`config.mk`:
```
export PLATFORM = ihp-sg13g2
export DESIGN_NAME = mem_dma_engine
export DESIGN_NICKNAME = d
export VERILOG_FILES = /design/src/rtl/mem_dma_pkg.sv /design/src/rtl/mem_dma_addr_gen.sv /design/src/rtl/mem_dma_engine.sv
export SDC_FILE = /design/constraint.sdc
export NUM_CORES = 1
export LEC_CHECK = 0
export ABC_AREA = 1
export BUFFER_PORTS_ARGS = -buffer_cell sg13g2_buf_4
export CORE_UTILIZATION = 25
export CTS_CLUSTER_SIZE = 6
export DETAILED_ROUTE_END_ITERATION = 6
export GPL_TIMING_DRIVEN = 0
export MAX_ROUTING_LAYER = Metal4
export PLACE_DENSITY = 0.54
export SYNTH_ARGS = -nofsm -noshare
export SYNTH_HDL_FRONTEND = slang
export SYNTH_SLANG_ARGS = --single-unit
```
`constraint.sdc`:
```
create_clock -name clk -period 7.5 [get_ports clk]
set_input_delay 1.875 -clock clk [delete_from_list [all_inputs] [get_ports clk]]
set_output_delay 1.875 -clock clk [all_outputs]
set_load 0.02 [all_outputs]
```
`src/rtl/mem_dma_pkg.sv`:
```
// Shared definitions for the memory-to-memory DMA engine: FSM encoding,
// word stride and default widths.
package mem_dma_pkg;

  localparam int WORD_BYTES = 4;
  localparam int DEF_DATA_W = 32;
  localparam int DEF_ADDR_W = 16;
  localparam int DEF_CNT_W  = 16;

  typedef enum logic [1:0] {
    ST_IDLE  = 2'd0,
    ST_READ  = 2'd1,
    ST_WRITE = 2'd2,
    ST_DONE  = 2'd3
  } dma_state_t;

  // A byte address is usable as a transfer base only on a word boundary.
  function automatic logic is_word_aligned(input logic [31:0] addr);
    return (addr[1:0] == 2'b00);
  endfunction

endpackage

```
`src/rtl/mem_dma_addr_gen.sv`:
```
// Source/destination pointer pair and remaining-word counter.
// load captures the transfer description; step advances both pointers by one
// word and consumes one count. last flags the final word of the block.
module mem_dma_addr_gen
  import mem_dma_pkg::*;
#(
  parameter int CNT_W = DEF_CNT_W
) (
  input  logic             clk,
  input  logic             reset,
  input  logic             load,
  input  logic             step,
  input  logic [31:0]      src_init,
  input  logic [31:0]      dst_init,
  input  logic [CNT_W-1:0] count_init,
  output logic [31:0]      src_ptr,
  output logic [31:0]      dst_ptr,
  output logic [CNT_W-1:0] remaining,
  output logic             last
);

  // Pointers wrap naturally modulo 2^32; the memory aliases the upper bits.
  always_ff @(posedge clk or posedge reset) begin
    if (reset) begin
      src_ptr   <= '0;
      dst_ptr   <= '0;
      remaining <= '0;
    end else if (load) begin
      src_ptr   <= src_init;
      dst_ptr   <= dst_init;
      remaining <= count_init;
    end else if (step) begin
      src_ptr   <= src_ptr + 32'(WORD_BYTES);
      dst_ptr   <= dst_ptr + 32'(WORD_BYTES);
      remaining <= remaining - CNT_W'(1);
    end
  end

  // Final word when exactly one count is left before this step.
  always_comb begin
    last = (remaining == CNT_W'(1));
  end

endmodule

```
`src/rtl/mem_dma_engine.sv`:
```
// Block-copy bus initiator for the word-addressed single-port data memory.
// One READ cycle then one WRITE cycle per word, strictly forward.
// Optional feature macro: MEM_DMA_CHECKSUM_EN adds a running sum of copied
// words on the checksum port.
//
// Handshake: start is a level request sampled only in IDLE; the engine
// answers with either a one-cycle error pulse (misaligned, nothing accessed)
// or a one-cycle done pulse after the copy. Inputs are only captured on the
// accepting edge and are not looked at again until the next IDLE.
module mem_dma_engine
  import mem_dma_pkg::*;
#(
  parameter int DATA_W = DEF_DATA_W,
  parameter int ADDR_W = DEF_ADDR_W,
  parameter int CNT_W  = DEF_CNT_W
) (
  input  logic              clk,
  input  logic              reset,
  input  logic              start,
  input  logic [31:0]       src_addr,
  input  logic [31:0]       dst_addr,
  input  logic [CNT_W-1:0]  word_count,
  output logic              busy,
  output logic              done,
  output logic              error,
  output logic [31:0]       mem_address,
  output logic [DATA_W-1:0] mem_wdata,
  input  logic [DATA_W-1:0] mem_rdata,
  output logic              mem_read,
  output logic              mem_write,
  output dma_state_t        dbg_state,
  output logic [ADDR_W-1:0] dbg_word_idx
`ifdef MEM_DMA_CHECKSUM_EN
  ,
  output logic [DATA_W-1:0] checksum
`endif
);

  dma_state_t        state_q;
  dma_state_t        state_d;
  logic              error_q;
  logic              error_d;
  logic              load;
  logic              step;
  logic              accept;
  logic [DATA_W-1:0] data_buf_q;
  logic [31:0]       src_ptr;
  logic [31:0]       dst_ptr;
  logic [CNT_W-1:0]  remaining;
  logic              last;

  mem_dma_addr_gen #(
    .CNT_W (CNT_W)
  ) u_addr_gen (
    .clk        (clk),
    .reset      (reset),
    .load       (load),
    .step       (step),
    .src_init   (src_addr),
    .dst_init   (dst_addr),
    .count_init (word_count),
    .src_ptr    (src_ptr),
    .dst_ptr    (dst_ptr),
    .remaining  (remaining),
    .last       (last)
  );

  // State and error-pulse registers.
  always_ff @(posedge clk or posedge reset) begin
    if (reset) begin
      state_q <= ST_IDLE;
      error_q <= 1'b0;
    end else begin
      state_q <= state_d;
      error_q <= error_d;
    end
  end

  // Next-state logic and pointer-block control.
  always_comb begin
    state_d = state_q;
    error_d = 1'b0;
    load    = 1'b0;
    step    = 1'b0;
    accept  = 1'b0;
    case (state_q)
      ST_IDLE: begin
        if (start) begin
          if (!is_word_aligned(src_addr) || !is_word_aligned(dst_addr)) begin
            error_d = 1'b1;
          end else if (word_count == '0) begin
            accept  = 1'b1;
            state_d = ST_DONE;
          end else begin
            accept  = 1'b1;
            load    = 1'b1;
            state_d = ST_READ;
          end
        end
      end
      ST_READ: begin
        state_d = ST_WRITE;
      end
      ST_WRITE: begin
        step    = 1'b1;
        state_d = last ? ST_DONE : ST_READ;
      end
      ST_DONE: begin
        state_d = ST_IDLE;
      end
      default: begin
        state_d = ST_IDLE;
      end
    endcase
  end

  // Word buffer; memory data is only captured while read is driven.
  always_ff @(posedge clk or posedge reset) begin
    if (reset) begin
      data_buf_q <= '0;
    end else if (state_q == ST_READ) begin
      data_buf_q <= mem_rdata;
    end
  end

`ifdef MEM_DMA_CHECKSUM_EN
  // Running sum of written words; cleared on accepted start, held after done.
  always_ff @(posedge clk or posedge reset) begin
    if (reset) begin
      checksum <= '0;
    end else if (accept) begin
      checksum <= '0;
    end else if (state_q == ST_WRITE) begin
      checksum <= checksum + data_buf_q;
    end
  end
`else
  // No checksum: accept only qualifies the pointer load path.
`endif

  // Memory port and status decode straight from the state register, so an
  // asynchronous reset drops mem_write before the next edge can land a word.
  always_comb begin
    busy        = (state_q == ST_READ) || (state_q == ST_WRITE);
    done        = (state_q == ST_DONE);
    error       = error_q;
    mem_read    = (state_q == ST_READ);
    mem_write   = (state_q == ST_WRITE);
    mem_address = '0;
    mem_wdata   = '0;
    if (state_q == ST_READ) begin
      mem_address = src_ptr;
    end else if (state_q == ST_WRITE) begin
      mem_address = dst_ptr;
      mem_wdata   = data_buf_q;
    end
    dbg_state    = state_q;
    dbg_word_idx = mem_address[ADDR_W+1:2];
  end

endmodule

```
==> impl_metrics.ini <==
[clock_network]
insertion_delay_ns = 0.30
max_clock_buf_depth = 2
clock_tree.htree_level_count = 4
clkSlewWorstSetupHoldPaths_ns = 0.03
post-cts-setup-buffer-count = 0
cts_resized = 0
cts_sinks = 111
clock_tree.root_cell = sg13g2_buf_8
tritoncts = built
hold_buffers = 0
numCtsBuffers = 17

[synthesis]
ys.warnings.count = 1
synth_sequential_area_ratio_pct = 48.5
synth_top_cells_by_area = sg13g2_dfrbpq_1, sg13g2_o21ai_1, sg13g2_nand2_1
count_leader_synth = sg13g2_dfrbpq_1
synth_top_cell_by_area = sg13g2_dfrbpq_1
synth_top_flop_cell = sg13g2_dfrbpq_1
synth_area_mm2 = 0.0112
yosys-top-cells-count = sg13g2_dfrbpq_1, sg13g2_nand2_1, sg13g2_inv_1, sg13g2_o21ai_1, sg13g2_nor2_1
post_synth.cell_area_avg_um2 = 14.8
synthesis.instances = 760
synth_top_cell_area_share_pct = 48.5
synth.lib_cells_used.distinct = 27
number_of_synthesized_register_bits = 111

[power_and_ir_drop]
power_per_unit_of_standard_cell_area_mw_per_mm2 = 137
vdd.ir_drop.worst_mv = 2.97
cellInternalPower_uw = 1630
leakagePower_uw = 1.89
clock_power_share_pct = 23.9
p_sw_share_pct = 21.7
power.total_uw = 2090
p_comb_share_pct = 17.6
switchingPower_uw = 455
sequential_group_share_of_total_power_pct = 58.5

[layout]
post_layout_nonfiller_instances = 1035
layout-drive-gt1-share_pct = 22.8
layout.nets = 1151
utilization_pct = 34.8
num-fill-cells = 2884
antennaDiodeCount = 0
areaGrowthSynthToFinish_pct = 36.3

[grt]
gr-usage-metal3_pct = 12.8
grt_busiest_layer = Metal2
use_metal4_pct = 0
number_of_antenna_violations_at_the_first_check_in_global_routing = 0
grt_start_max_net_pins = 17
track_usage_pct = 10.7
grt_pass1_vias = 6465
use_metal2_pct = 18.7
global_route_wire_length_before_repair_um = 51200
gr-total-overflow = 0

[sta]
hold_viol_final = 0
slew_headroom_pct = 87.2
timing.final.max_slew_violations = 0
fin_worst_skew_ns = 0.00374
setup_tns_ns = 0
grt_setup_unrepaired = no
worst_slew_pin_slew_ns = 0.321
period_needed_ns = 4.05
drv_fanout = 1
achievable-frequency_mhz = 247
post-route-period-util_pct = 54.0
report.final.setup_viol = 0

[routing]
wire_per_inst_um = 34.0
drt_iter0_drc = 271
drt-vias-per-instance = 5.75
drt-pass1-iter-count = 4
wl_um = 35200
detail_route.drc_violations = 0
dr_total_vias = 5956
postRouteAntennaNets = 0

[die]
die_area_mm2 = 0.0609
die_width_um = 247
initial_utilization_pct = 25.5
num_io_pins = 202
floorplan.die.height_um = 247
tapcell.inserted = 0
num_rows = 55
placeableCoreArea_mm2 = 0.0439

[job]
max-cap-violations = 0

[critical_path]
crit_path_start_kind = flop
critical_path_arrival_ns = 2.17
worstPathRequired_ns = 5.62
end_kind = output port
crit_type = reg2out
path_max_fanout = 8

[placement]
numPlacedInstances = 1017
number_of_buffer_cells_added_on_primary_ports = 199
hpwl_um = 29400
place_congestion = 0.678

[min_path]
hold_path_class = reg2reg

[run_status]
status = finished with violations
failed_checks = max-fanout violations
-- metal layers --
metal / share of wire (%) / routed length [um] / vias up
Metal3: 46 / 16200 / 70
Metal1: - / - / 3157
Metal2: 52 / 18500 / 2729
Metal5: 0 / 0 / -
Metal4: 1.5 / 521 / 0
-- area by class of cell --
cell class | instances | area (um2) | share of cell area (%)
buffer | 57 | 421 | 2.76
clock buffer | 17 | 749 | 4.91
clock inverter | 1 | 5.44 | 0.0356
inverter | 92 | 504 | 3.30
multi-input combinational | 499 | 4840 | 31.7
sequential | 111 | 5440 | 35.6
tie | 2 | 14.5 | 0.0950
timing repair buffer | 256 | 3300 | 21.6
-- through the flow --
step           instance area [um2]  setup slack (ns)  hold WS (ns)
6_report                     15300              3.45         0.290
5_1_grt                      15300              3.13         0.301
4_1_cts                      15300              3.35         0.292
3_5_place_dp                 14500              3.61         0.283
3_3_place_gp                 14100              2.41         0.280
2_1_floorplan                11200              3.51         0.269
-- power by group through the flow --
stage / registers (uW) / clock network (uW) / logic, uW
final: 1220 / 500 / 368
after global routing: 1240 / 529 / 413
after CTS: 1220 / 510 / 369
after detailed placement: 1230 / 0 / 368
after global placement: 1230 / 0 / 355
after floorplan: 1210 / 0 / 274
-- worst paths after layout --
| kind | cells after the start | endpoint | start | slack (ns) |
|---|---|---|---|---|
| max | 11 | mem_wdata[23] | dbg_state[1]$_DFFE_PP0P_ | 3.45 |
| min | 2 | data_buf_q[15]$_DFFE_PP0P_ | data_buf_q[15]$_DFFE_PP0P_ | 0.29 |
| max reg2reg | 16 | u_addr_gen.src_ptr[31]$_DFFE_PP0P_ | u_addr_gen.src_ptr[2]$_DFFE_PP0P_ | 4.49 |
| min reg2reg | 2 | data_buf_q[15]$_DFFE_PP0P_ | data_buf_q[15]$_DFFE_PP0P_ | 0.29 |
| max in group asynchronous | 6 | data_buf_q[11]$_DFFE_PP0P_ | reset | 4.67 |
| min in group asynchronous | 3 | u_addr_gen.src_ptr[15]$_DFFE_PP0P_ | reset | 2.07 |
-- flip-flops by register name, indices dropped and copies added, names as in the netlist --
signal	cells
u_addr_gen.src_ptr	30
u_addr_gen.dst_ptr	30
data_buf_q	32
dbg_state	2
error	1
u_addr_gen.remaining	16
-- logic make-up (layout without fill, tap and decap cells) --
| family | after synthesis | count (layout) | share of synthesized area [%] |
|---|---|---|---|
| buffers and inverters | 149 | 423 | 8.26 |
| other | 1 | 2 | 0.0647 |
| xor gates and xnor gates | 33 | 33 | 4.27 |
| muxes | 19 | 19 | 3.08 |
| AOI/OAI and AO/OA | 185 | 185 | 15.9 |
| and+or+nand+nor | 262 | 262 | 19.9 |
| DFF | 111 | 111 | 48.5 |
-- critical path, stage by stage, from the launching register on --
cell and delay [ns]:
sg13g2_dfrbpq_1 0.23, sg13g2_inv_1 0.08, sg13g2_nor2_1 0.25, sg13g2_inv_1 0.10, sg13g2_buf_1 0.12, sg13g2_buf_1 0.19
sg13g2_buf_1 0.16, sg13g2_buf_1 0.22, sg13g2_buf_1 0.14, sg13g2_buf_1 0.16, sg13g2_nor2_1 0.10, sg13g2_buf_4 0.12
-- placed cells by master, fill, tap and decap left out, drive strengths merged, types with 6 or more instances in the layout --
cell	instances
buf	330
dfrbpq	111
nand2	100
inv	93
o21ai	90
nor2	65
a22oi	56
a21oi	38
xnor2	30
nand3	26
nor2b	22
mux2	19
nor3	19
nand4	8
nor4	8
nand2b	6
(Power assumes the default switching activity.)
